[src/rtl/riscv_wb_arbiter.sv]
// Writeback arbiter for the GPR write port: ALU results take priority over buffered
// LSU load results, and a load scoreboard flags registers that still await their load data.
module riscv_wb_arbiter #(
   parameter int unsigned XLEN      = 32,
   parameter int unsigned LSU_DEPTH = 2
) (
   input  logic            clk_i,
   input  logic            rst_i,
   input  logic            alu_valid_i,
   input  logic [4:0]      alu_rd_i,
   input  logic [XLEN-1:0] alu_wd_i,
   input  logic            lsu_valid_i,
   output logic            lsu_ready_o,
   input  logic [4:0]      lsu_rd_i,
   input  logic [XLEN-1:0] lsu_wd_i,
   input  logic            issue_load_i,
   input  logic [4:0]      issue_rd_i,
   input  logic [4:0]      ra1_i,
   input  logic [4:0]      ra2_i,
   output logic            busy1_o,
   output logic            busy2_o,
   output logic            gpr_we_o,
   output logic [4:0]      gpr_wa_o,
   output logic [XLEN-1:0] gpr_wd_o
);

   localparam int unsigned PTR_W = (LSU_DEPTH > 1) ? $clog2(LSU_DEPTH) : 1;
   localparam int unsigned CNT_W = $clog2(LSU_DEPTH + 1);
   localparam int unsigned NREG  = 32;

   typedef struct packed {
      logic [4:0]      rd;
      logic [XLEN-1:0] wd;
   } lsu_entry_t;

   lsu_entry_t        fifo_mem [LSU_DEPTH];
   lsu_entry_t        head;
   logic [PTR_W-1:0]  rd_ptr_q, wr_ptr_q;
   logic [CNT_W-1:0]  count_q;
   logic              full, empty, push, pop;
   logic              src_lsu_q;
   logic [NREG-1:0]   sb_q, sb_d;

   function automatic logic [PTR_W-1:0] ptr_inc(input logic [PTR_W-1:0] p);
      return (p == PTR_W'(LSU_DEPTH - 1)) ? PTR_W'(0) : p + PTR_W'(1);
   endfunction

   assign full        = (count_q == CNT_W'(LSU_DEPTH));
   assign empty       = (count_q == CNT_W'(0));
   assign lsu_ready_o = !full && !rst_i;
   assign push        = lsu_valid_i && lsu_ready_o;
   assign pop         = !alu_valid_i && !empty;
   assign head        = fifo_mem[rd_ptr_q];

   // FIFO pointers and occupancy
   always_ff @(posedge clk_i or posedge rst_i) begin
      if (rst_i) begin
         rd_ptr_q <= PTR_W'(0);
         wr_ptr_q <= PTR_W'(0);
         count_q  <= CNT_W'(0);
      end else begin
         if (push) wr_ptr_q <= ptr_inc(wr_ptr_q);
         if (pop)  rd_ptr_q <= ptr_inc(rd_ptr_q);
         unique case ({push, pop})
            2'b10:   count_q <= count_q + CNT_W'(1);
            2'b01:   count_q <= count_q - CNT_W'(1);
            default: count_q <= count_q;
         endcase
      end
   end

   // Payload storage needs no reset; occupancy alone decides validity
   always_ff @(posedge clk_i) begin
      if (push) fifo_mem[wr_ptr_q] <= '{rd: lsu_rd_i, wd: lsu_wd_i};
   end

   always_ff @(posedge clk_i or posedge rst_i) begin
      if (rst_i) begin
         gpr_we_o  <= 1'b0;
         gpr_wa_o  <= 5'd0;
         gpr_wd_o  <= '0;
         src_lsu_q <= 1'b0;
      end else if (alu_valid_i) begin
         gpr_we_o  <= (alu_rd_i != 5'd0);
         gpr_wa_o  <= alu_rd_i;
         gpr_wd_o  <= alu_wd_i;
         src_lsu_q <= 1'b0;
      end else if (!empty) begin
         gpr_we_o  <= (head.rd != 5'd0);
         gpr_wa_o  <= head.rd;
         gpr_wd_o  <= head.wd;
         src_lsu_q <= 1'b1;
      end else begin
         gpr_we_o  <= 1'b0;
         src_lsu_q <= 1'b0;
      end
   end

   // Clear on LSU commit, then set on issue so a same-edge collision stays busy
   always_comb begin
      sb_d = sb_q;
      if (gpr_we_o && src_lsu_q) sb_d[gpr_wa_o] = 1'b0;
      if (issue_load_i && (issue_rd_i != 5'd0)) sb_d[issue_rd_i] = 1'b1;
      sb_d[0] = 1'b0;
   end

   always_ff @(posedge clk_i or posedge rst_i) begin
      if (rst_i) sb_q <= '0;
      else       sb_q <= sb_d;
   end

   assign busy1_o = sb_q[ra1_i];
   assign busy2_o = sb_q[ra2_i];

endmodule

[config.mk]
export PLATFORM = ihp-sg13g2
export DESIGN_NAME = riscv_wb_arbiter
export DESIGN_NICKNAME = d
export VERILOG_FILES = /design/src/rtl/riscv_wb_arbiter.sv
export SDC_FILE = /design/constraint.sdc
export NUM_CORES = 1
export LEC_CHECK = 0
export BUFFER_PORTS_ARGS = -buffer_cell sg13g2_buf_4
export CAP_MARGIN = 20
export CORE_MARGIN = 20
export CORE_UTILIZATION = 60
export CTS_CLUSTER_DIAMETER = 60
export DETAILED_ROUTE_END_ITERATION = 6
export HOLD_SLACK_MARGIN = 0.12
export PLACE_DENSITY = 0.87
export SYNTH_ARGS = -nofsm -noshare
export SYNTH_HDL_FRONTEND = slang
export SYNTH_SLANG_ARGS = --single-unit
[constraint.sdc]
create_clock -name clk_i -period 2.5 [get_ports clk_i]
set_clock_uncertainty 0.1 [all_clocks]
set_input_delay 0.375 -clock clk_i [delete_from_list [all_inputs] [get_ports clk_i]]
set_output_delay 0.375 -clock clk_i [all_outputs]
set_load 0.005 [all_outputs]
-- After elaboration in Yosys (flattened, before gate mapping)
Memory sizes are Yosys's and may differ from the RTL's.
Cells that the tools add are included.
- reductions and logical operators: 16
- order comparisons: 6
- equality and inequality tests: 4
- bitwise logic cells: 3
- $add $sub $neg: 4
- mux-type cells: 23
- operator list (cell ; number):
    $mux 32 ; 4
    $and 32x32->32 ; 1
    $not 32->32 ; 1
    $or 32x32->32 ; 1
    $lt 5x6->1 const B ; 4
    $reduce_bool 5->1 ; 3
    $mux 1 ; 12
    $bmux 1 s5 ; 2
    $demux 1 s5 ; 2
    $ge 5x1->1 const B ; 2
    $mux 5 ; 2
    $logic_and 1x1->1 ; 7
    $eq 2x2->1 const B ; 2
    $logic_not 1->1 ; 4
    $pmux 2 s2 ; 1
    $add 1x1->1 const B ; 2
    $add 2x1->2 const B ; 1
    $eq 2x1->1 const B ; 1
    $logic_not 2->1 ; 1
    $ne 2x2->1 const B ; 1
    $reduce_bool 2->1 ; 1
    $sub 2x1->2 const B ; 1
- bits of input ports: 94
- logic and storage cells: 65
- RAM bits: 74
- memories: 1
- flip-flop bits (word level): 74
- memories (memory ; depth ; width ; read ports ; clocked after memory_dff ; write ports ; RTL line ; text):
    fifo_mem ; 2 ; 37 ; 1 ; 0 ; 1 ; 36 ; lsu_entry_t fifo_mem [LSU_DEPTH];

-- Logic depth before layout (Yosys ltp)
Gate-level depths: netlist of the first run.
- depth in word-level cells: 9
- mapped depth: 7
- mapped depth without buffers: 4

-- Worst setup path before layout of the first run
OpenSTA, ideal clock, no wires.
- path kind: input-to-reg
- start: input port rst_i
- end: memory fifo_mem[0][10] in the netlist's numbering
- stages: 6
- setup slack: 0.939 ns
- buffers on the path: 2
- arrival time: 1.339 ns
- data required time: 2.278 ns
- path through: inv_4 -> nand3_1 -> nor2_2 -> buf_8 -> buf_16 -> mux2_1
- cells in the longest elaborated chain, start to end: 5
- RTL lines (element ; RTL line ; text):
    from (decl) ; 8 ; input logic rst_i,
    $logic_not 1->1 (no line) ; -- ;
    $logic_and 1x1->1 ; 50 ; assign lsu_ready_o = !full && !rst_i;
    $logic_and 1x1->1 ; 51 ; assign push = lsu_valid_i && lsu_ready_o;
    $mux 1 ; 74 ; if (push) fifo_mem[wr_ptr_q] <= '{rd: lsu_rd_i, wd: lsu_wd_i};
    $mux 1 (implied by the code) ; 74 ;
    to (decl) ; 36 ;
Every way passes these cells.

-- Final worst setup path of the first run
- start: input port ra2_i[2]
- end: output port busy2_o
- cells in the longest elaborated chain, start to end: 2
- RTL lines (element ; RTL line ; text):
    from (decl) ; 19 ; input logic [4:0] ra2_i,
    $bmux 1 s5 ; 113 ; assign busy2_o = sb_q[ra2_i];
    $mux 1 (implied by the code) ; 113 ;
    to (decl) ; 21 ; output logic busy2_o,
Every way passes these cells. The select of a mux whose other input is x is not followed.

==> results.yml, run 1 <==
min_path:
  hold_path_depth: 3
  hold_path_class: "in2reg"
floorplan:
  row_count: 38
  coreArea_sq_um: 21200
  initial_core_util_pct: 62.0
  die_w_um: 188
  tapcell.inserted: 0
  ios: 135
  die_y_um: 188
  die-area_sq_um: 35400
critical_path:
  rr_startpoint: "count_q[0]"
  worstSetupEndpointType: "primary output"
  crit_start: "ra2_i[2]"
  crit_fanout: 8
  cp_slowest_cell: "mux4_1"
  cp.depth: 7
  criticalPathCategory: "in2out"
  r2r_slack_ps: 830
  crit_end: "busy2_o"
  cp_common_cell: "buf_4"
  crit_arrival_ps: 1390
  required_ps: 2030
  cp_top_family: "buffers and inverters"
  crit_chain: "buf_4 > buf_1 > mux4_1 > a22oi_1 > a21o_1 > nand3_1 > buf_4"
  r2r-end: "fifo_mem[0][15]"
  r2r_cells: 6
  cp-start-kind: "input port"
  path_buf_inv: 3
  cpPeakStageDelay_ps: 300
sta:
  fmaxAchievable_mhz: 536
  holdWs_ps: 140
  period_share_pct: 74.7
  period_needed_ps: 1870
  setup_slack_ps: 633
  tightest_slew_ps: 579
  slew_violations: 0
  drv_fanout: 1
  slew_headroom_pct: 76.9
  rsz0062_at_grt: "no"
  fin_setup_tns_ps: 0
  setup_viol: 0
  hold_viol: 0
cells_and_area:
  drive_above_1_share_pct: 20.3
  fin_cells: 937
  nets: 1021
  syn2layout_area_growth_pct: 34.7
  n_antenna_cell: 0
synth:
  yosysTopAreaCellShare_pct: 55.1
  syn_area_sq_um: 13200
  synth_flop_cell: "dfrbpq_1"
  syn_area_per_cell_sq_um: 21.3
  synth.area.top_cells: "dfrbpq_1 55%, mux2_1 17%, o21ai_1 8.6%, mux4_1 3.8%, nand2_1 2.9%"
  ys_seq_area_share_pct: 55.1
  yosys_warnings: 1
  yosysMostFrequentCell: "dfrbpq_1"
  syn_inst: 617
  ys_ff_latch: 148
  synth_top_cell_by_area: "dfrbpq_1"
  ys_types: 35
  synthTopCellsByCount: "148 x dfrbpq_1, 125 x o21ai_1, 123 x mux2_1"
cts:
  cts_tree: "built"
  cts_num_sinks: 148
  cts_buffer_depth: 3
  hold_buffers: 44
  postCtsSetupRepairBufs: 0
  cts_root_buf: "buf_8"
  cts_buffers: 49
  clock_latency_ps: 370
  h-tree-depth: 5
  ctsResizeCount: 0
  clkTransAtPathRegs_ps: 30
route:
  avgViaCountPerCell: 6.28
  drt_iter0_drc: 438
  first_pass_iters: 4
  wl_metal2_um: 16700
  wl_per_cell_um: 31.5
  drc: 0
  vias: 5880
  drt_wl_total_um: 29500
  metal3_length_um: 11300
  final_antenna_net_count: 0
  wl_metal4_um: 1510
grt:
  gr-total-overflow: 0
  grt_usage_pct: 11.2
  grt_pass1_wl_um: 45400
  antenna_found_initial: 0
  grt_max_degree: 17
  first_global_vias: 5989
flow_run:
  cap_violations: 0
pwr:
  pwr_density_cell_nw_per_um2: 587
  ir_drop_mv: 5.53
  totalPowerFinal_w: 0.0104
  p_leak_nw: 408
placed_design:
  dp_hpwl_um: 20500
  post-place-ws_ps: 635
  dpl.cell_count: 832
  gp_congestion: 0.572
  port_buffers: 134
status:
  violations: "fanout limit"
  status: "complete, but fails checks"
[sequential cells by signal (all words and copies together) (netlist names)]
name and count:
fifo_mem 74, count_q 2, gpr_wd_o 32, rd_ptr_q 1
gpr_wa_o 5, wr_ptr_q 1, src_lsu_q 1, sb_q 31
gpr_we_o 1
[power by group]
group / switching (W) / internal [W]
registers: 0.000532 / 0.00471
logic: 0.000976 / 0.00142
clock network: 0.000852 / 0.00191
[worst min path at each step]
stage                        from            to  slack (ps)
CTS                 issue_rd_i[1]      sb_q[14]         120
finish              issue_rd_i[1]      sb_q[14]         140
global placement     gpr_wd_o[31]  gpr_wd_o[31]         180
global route        issue_rd_i[1]      sb_q[14]         130
floorplan             gpr_wd_o[0]   gpr_wd_o[0]         170
detailed placement   gpr_wd_o[12]  gpr_wd_o[12]         180
[logic make-up (layout without fill, tap and decap cells)]
kind of cell              Yosys count  after routing  synth area share (%)
DFF                               148            148                  55.1
and+or+nand+nor                   143            143                  9.55
AOI/OAI and AO/OA                 136            136                  9.58
muxes                             136            136                  20.7
buffers and inverters              49            296                  4.58
xor gates and xnor gates            4              4                 0.441
other                               1             74                0.0551
[worst reg2reg max path: cells and delay by family (launching register included)]
| family | cells | stage delay (ps) |
|---|---|---|
| AND/OR/NAND/NOR | 3 | 500 |
| buffers and inverters | 2 | 490 |
| multiplexers | 1 | 230 |
| flip-flops | 1 | 240 |
[placed cells by master (no fill, tap or decap), types with 7 or more instances in the layout]
cell           netlist  routed
nand3_1             10      10
tiehi                1      74
buf_4                0     134
dlygate4sd3_1        0      44
nor2b_1              9       9
o21ai_1            125     125
nor2_1               7       7
nand2_1             52      52
nand2b_1            39      39
buf_16               4      16
inv_1                4      16
mux2_1             123     123
buf_8                5      33
mux4_1              13      13
buf_1               26      52
dfrbpq_1           148     148
[routing by layer]
metal	vias to the layer above	part of all wire [%]	track usage, %
Metal1	2893	-	-
Metal4	6	5.1	0.704
Metal3	245	38	15.4
Metal5	-	0.17	0
Metal2	2736	56	30.7
[through the flow]
stage / cell area [sq um] / utilization, %
2_1_floorplan: 13700 / -
3_3_place_gp: 15400 / 72.7
3_5_place_dp: 15400 / 72.7
4_1_cts: 17700 / 83.5
5_1_grt: 17700 / 83.5
6_report: 17700 / 83.5
[area by class of cell]
| type | instances | area, sq um |
|---|---|---|
| Sequential cell | 148 | 7250 |
| Multi-Input combinational cell | 419 | 5300 |
| Fill cell | 651 | 3500 |
| Timing Repair Buffer | 230 | 3040 |
| Clock buffer | 49 | 1500 |
| Tie cell | 74 | 537 |
| Clock inverter | 12 | 65.3 |
| Inverter | 5 | 32.7 |
Note: power is estimated with default switching activity, not from simulation.
==> run 2: changes to the inputs <==
--- a/config.mk
+++ b/config.mk
@@ -8,11 +8,11 @@
 export BUFFER_PORTS_ARGS = -buffer_cell sg13g2_buf_4
 export CAP_MARGIN = 20
 export CORE_MARGIN = 20
-export CORE_UTILIZATION = 60
+export CORE_UTILIZATION = 51
 export CTS_CLUSTER_DIAMETER = 60
 export DETAILED_ROUTE_END_ITERATION = 6
 export HOLD_SLACK_MARGIN = 0.12
-export PLACE_DENSITY = 0.87
+export PLACE_DENSITY = 0.78
 export SYNTH_ARGS = -nofsm -noshare
 export SYNTH_HDL_FRONTEND = slang
 export SYNTH_SLANG_ARGS = --single-unit
==> constraint.sdc (replaced) <==
create_clock -name clk_i -period 1.6 [get_ports clk_i]
set_clock_uncertainty 0.1 [all_clocks]
set_input_delay 0.24 -clock clk_i [delete_from_list [all_inputs] [get_ports clk_i]]
set_output_delay 0.24 -clock clk_i [all_outputs]
set_load 0.005 [all_outputs]
==> run 2 against run 1 <==
The flow still finishes with violations (fanout limit). Count of clock-buffer cells in the layout is the same. Setup slack lost 570 ps. Design area grew 5.5%.
==> results.yml, run 2 (same netlist as run 1, synthesis figures left out) <==
status:
  status: "complete, but fails checks"
  violations: "fanout limit"
cts:
  clock_latency_ps: 370
  cts_root_buf: "buf_8"
  cts_num_sinks: 148
  cts_tree: "built"
  h-tree-depth: 5
  cts_buffer_depth: 3
  cts_buffers: 49
  clkTransAtPathRegs_ps: 20
  postCtsSetupRepairBufs: 0
cells_and_area:
  multi_input_area_sq_um: 5300
  largest_register_ffs: 74
  drive_above_1_share_pct: 21.3
  final_common_cell: "dfrbpq_1"
  seqCellArea_sq_um: 7260
  syn2layout_area_growth_pct: 42.1
  fin_cells: 991
  n_antenna_cell: 0
  reg_top3: "fifo_mem: 74 flops, gpr_wd_o: 32 flops, sb_q: 31 flops"
  final_cell_mix: "140 x dfrbpq_1, 134 x buf_4, 125 x o21ai_1"
  fillers: 951
  largest-register: "fifo_mem"
  nets: 1075
critical_path:
  worstSetupEndpointType: "primary output"
  cp_common_cell: "buf_4"
  cp-start-kind: "input port"
  crit_fanout: 8
  required_ps: 1260
  cp_slowest_cell: "dlygate4sd3_1"
  criticalPathCategory: "in2out"
  cpPeakStageDelay_ps: 370
  crit_arrival_ps: 1200
  crit_chain: "dlygate4sd3_1 > buf_4 > inv_4 > buf_1 > and2_1 > buf_4"
route:
  wl_per_cell_um: 28.9
  vias: 5902
  wl_metal4_um: 1130
  wl_metal2_um: 16200
  final_antenna_net_count: 0
  first_pass_iters: 4
  drt_wl_total_um: 28600
  drc: 0
  metal3_length_um: 11200
  drt_iter0_drc: 353
  avgViaCountPerCell: 5.96
pwr:
  internal_power_w: 0.0128
  power_frac_clock_pct: 26.3
  ir_drop_mv: 19.7
  p_leak_nw: 582
  combinationalPowerShare_pct: 23.8
  pwr_density_cell_nw_per_um2: 874
  seqPwrFrac_pct: 50.0
  netSwitchingPower_w: 0.00360
  totalPowerFinal_w: 0.0164
  swShare_pct: 22.0
sta:
  drv_fanout: 1
  setup_viol: 0
  slew_headroom_pct: 85.9
  setup_slack_ps: 61.7
  tightest_slew_ps: 355
  period_share_pct: 96.1
  slew_violations: 0
  rsz0062_at_grt: "no"
  fin_setup_tns_ps: 0
  hold_viol: 0
  period_needed_ps: 1540
  fmaxAchievable_mhz: 650
  holdWs_ps: 180
grt:
  first_global_vias: 6215
  grt_usage_pct: 9.57
  grt_pass1_wl_um: 44000
  antenna_found_initial: 0
  grt_max_degree: 17
  gr-total-overflow: 0
floorplan:
  initial_core_util_pct: 53.0
  die-area_sq_um: 40300
  tapcell.inserted: 0
  die_w_um: 201
  ios: 135
  die_y_um: 201
  coreArea_sq_um: 24800
  row_count: 41
placed_design:
  port_buffers: 134
  dp_hpwl_um: 20900
  dpl.cell_count: 841
  gp_congestion: 0.561
  post-place-ws_ps: 134
min_path:
  hold_path_class: "reg2reg"
flow_run:
  cap_violations: 0
-- run 2: worst max-delay path: cells and delay by family --
kind / cells / cell delay, ps
AND/OR/NAND/NOR: 1 / 160
buffers and inverters: 5 / 790
-- run 2: path summary, 6_finish.rpt --
kind / slack, ps / to / startpoint / cells past startpoint
worst min-delay path: 180 / gpr_wd_o[10] / gpr_wd_o[10] / 2
worst max register to register: 140 / sb_q[15] / gpr_wa_o[2] / 5
min in group asynchronous: 570 / sb_q[19] / rst_i / 4
worst max-delay path: 60 / lsu_ready_o / rst_i / 6
worst min register to register: 180 / gpr_wd_o[10] / gpr_wd_o[10] / 2
max in group asynchronous: 240 / gpr_wa_o[3] / rst_i / 6
-- run 2: layout make-up --
type | count | share of cell area, %
tie | 74 | 2.87
inverter | 5 | 0.175
sequential | 148 | 38.8
clock buffer | 49 | 8.04
clock inverter | 12 | 0.349
multi-input combinational | 419 | 28.4
timing repair buffer | 284 | 21.4
-- run 2: per-stage QoR --
step | utilization, % | cell area [sq um]
finish | 75.3 | 18700
global route | 75.3 | 18700
CTS | 75.2 | 18700
detailed placement | 63.0 | 15700
global placement | 63.0 | 15700
floorplan | - | 13700
-- run 2: what timing repair did --
action / in CTS / in global routing
hold buffers: 89 / 0
setup endpoints to repair: 0 / 2
endpoints found under the hold margin: 144 / 0
gates resized for setup: 0 / 8
-- run 2: power groups by stage --
stage               sequential [W]  combinational, W  clock (W)
CTS                        0.00815           0.00387    0.00432
global route               0.00832           0.00421    0.00449
finish                     0.00817           0.00389    0.00430
floorplan                  0.00785           0.00254          0
detailed placement         0.00818           0.00370          0
global placement           0.00810           0.00360          0
-- run 2: routing by layer --
layer | vias to the layer above | track usage [%] | share of wire [%]
Metal1 | 2996 | - | -
Metal2 | 2722 | 26.0 | 57
Metal5 | - | 0 | 0.14
Metal4 | 6 | 0.311 | 4.0
Metal3 | 178 | 13.4 | 39
==> run 3: changes to the inputs <==
--- a/config.mk
+++ b/config.mk
@@ -6,13 +6,13 @@
 export NUM_CORES = 1
 export LEC_CHECK = 0
 export BUFFER_PORTS_ARGS = -buffer_cell sg13g2_buf_4
-export CAP_MARGIN = 20
 export CORE_MARGIN = 20
 export CORE_UTILIZATION = 51
 export CTS_CLUSTER_DIAMETER = 60
 export DETAILED_ROUTE_END_ITERATION = 6
 export HOLD_SLACK_MARGIN = 0.12
 export PLACE_DENSITY = 0.78
+export REMOVE_ABC_BUFFERS = 1
 export SYNTH_ARGS = -nofsm -noshare
 export SYNTH_HDL_FRONTEND = slang
 export SYNTH_SLANG_ARGS = --single-unit
==> run 3 against run 2 <==
The flow still finishes with violations (fanout limit). Flip-flop and latch count did not move. Setup slack improved by 18 ps. Register-to-register slack hardly changed. Die area stayed put. First-iteration DRC count increased by 17%. Combinational power decreased by 2%. Non-clock buffer count grew 1. Critical path type is now reg2out. Critical endpoint is now busy1_o. Largest cell class unchanged. Largest power group unchanged. Highest routed layer is now Metal4.
==> results.yml, run 3 (same netlist as run 1, synthesis figures left out) <==
sta:
  slew_headroom_pct: 84.9
  fmaxAchievable_mhz: 658
  drv_fanout: 1
  period_share_pct: 95.0
  tightest_slew_ps: 378
  slew_violations: 0
  hold_viol: 0
  fin_setup_tns_ps: 0
  holdWs_ps: 166
  period_needed_ps: 1520
  rsz0062_at_grt: "no"
  setup_viol: 0
route:
  final_antenna_net_count: 0
  drt_iter0_drc: 414
  wl_per_cell_um: 28.9
  vias: 5885
  drc: 0
  wl_metal4_um: 1160
  drt_wl_total_um: 28700
  first_pass_iters: 4
  metal3_length_um: 11500
  wl_metal2_um: 16100
  avgViaCountPerCell: 5.93
critical_path:
  crit_arrival_ps: 1180
  cp-start-kind: "flop"
  cp_slowest_cell: "dfrbpq_2"
  criticalPathCategory: "reg2out"
  worstSetupEndpointType: "primary output"
  crit_fanout: 3
  required_ps: 1260
  cpPeakStageDelay_ps: 200
  cp_top_family: "simple AND/OR/NAND/NOR gates"
  crit_chain: "mux2_1 > a221oi_1 > or4_1 > nand4_1 > buf_4"
  path_buf_inv: 1
status:
  violations: "fanout limit"
  status: "complete, but fails checks"
flow_run:
  cap_violations: 0
pwr:
  p_leak_nw: 589
  internal_power_w: 0.0127
  swShare_pct: 22.1
  power_frac_clock_pct: 26.3
  pwr_density_cell_nw_per_um2: 876
  netSwitchingPower_w: 0.00359
  ir_drop_mv: 19.7
  combinationalPowerShare_pct: 23.4
  seqPwrFrac_pct: 50.3
floorplan:
  tapcell.inserted: 0
  coreArea_sq_um: 24800
  die_y_um: 201
  die_w_um: 201
  row_count: 41
  die-area_sq_um: 40300
  ios: 135
  initial_core_util_pct: 53.0
cells_and_area:
  syn2layout_area_growth_pct: 41.1
  final_cell_mix: "146 x dfrbpq_1, 136 x buf_4, 125 x o21ai_1"
  reg_top3: "fifo_mem: 74 flops, gpr_wd_o: 32 flops, sb_q: 31 flops"
  largest-register: "fifo_mem"
  drive_above_1_share_pct: 20.9
  final_common_cell: "dfrbpq_1"
  largest_register_ffs: 74
  fin_cells: 992
  fillers: 923
  nets: 1076
  n_antenna_cell: 0
grt:
  antenna_found_initial: 0
  first_global_vias: 6118
  grt_pass1_wl_um: 43900
  grt_max_degree: 17
  gr-total-overflow: 0
  grt_usage_pct: 9.65
cts:
  cts_buffers: 49
  cts_num_sinks: 148
  clkTransAtPathRegs_ps: 30
  cts_tree: "built"
  cts_buffer_depth: 3
  cts_root_buf: "buf_8"
  clock_latency_ps: 370
  h-tree-depth: 5
min_path:
  hold_path_class: "in2reg"
placed_design:
  port_buffers: 134
  dpl.cell_count: 843
  gp_congestion: 0.572
  dp_hpwl_um: 20800
-- run 3: changes by cell type in the layout (fill, tap and decap cells not counted), sizes merged --
cell,before,now
dlygate4sd3,89,88
buf,244,246
-- run 3: layout make-up --
class                   instances  area (sq um)  share of cell area (%)
tie cells                      74           537                    2.89
clock buffers                  49          1500                    8.10
clock inverters                12          65.3                   0.352
flip-flops and latches        148          7250                    39.1
repair buffers                285          3880                    20.9
inverters                       5          32.7                   0.176
multi-input cells             419          5300                    28.6
-- run 3: power by group through the flow --
stage	registers (W)	clock network [W]	logic, W
finish	0.00819	0.00427	0.00381
global route	0.00834	0.00449	0.00411
CTS	0.00818	0.00431	0.00378
detailed placement	0.00820	0	0.00360
global placement	0.00811	0	0.00350
floorplan	0.00796	0	0.00224
-- run 3: routing by layer --
metal	vias up	global-route usage (%)	part of all wire, %
Metal1	2999	-	-
Metal2	2701	26.2	56
Metal3	185	13.6	40
Metal4	0	0.256	4.0
Metal5	-	0	0
-- run 3: worst reg2reg max path, delay by kind of cell (launching register included) --
kind / cells / stage delay, ps
AND/OR/NAND/NOR: 1 / 220
flip-flops: 1 / 220
AO/OA/AOI/OAI: 2 / 230
buffers and inverters: 2 / 550
-- run 3: through the flow --
step	area [sq um]	power, W	util (%)	setup WS [ps]
floorplan	13100	0.0102	-	-321
global placement	15600	0.0116	62.6	169
detailed placement	15600	0.0118	62.6	153
CTS	18600	0.0163	74.7	62.7
global route	18600	0.0169	74.8	4.61
finish	18600	0.0163	74.8	80.1
-- run 3: worst paths after layout --
check | cells after the start | start | endpoint | slack, ps
worst max register to register | 5 | gpr_wa_o[3] | sb_q[26] | 150
min in group asynchronous | 3 | rst_i | count_q[0] | 390
worst min-delay path | 3 | alu_valid_i | gpr_wd_o[1] | 170
worst max-delay path | 5 | sb_q[2] | busy1_o | 80
max in group asynchronous | 6 | rst_i | gpr_wd_o[4] | 260
worst min register to register | 2 | gpr_wd_o[5] | gpr_wd_o[5] | 190
-- run 3: what timing repair did --
item,4_1_cts,5_1_grt
hold buffers,88,0
hold endpoints to repair,144,0
endpoints found under the setup margin,0,1
resized for setup,0,2
setup buffers,0,0
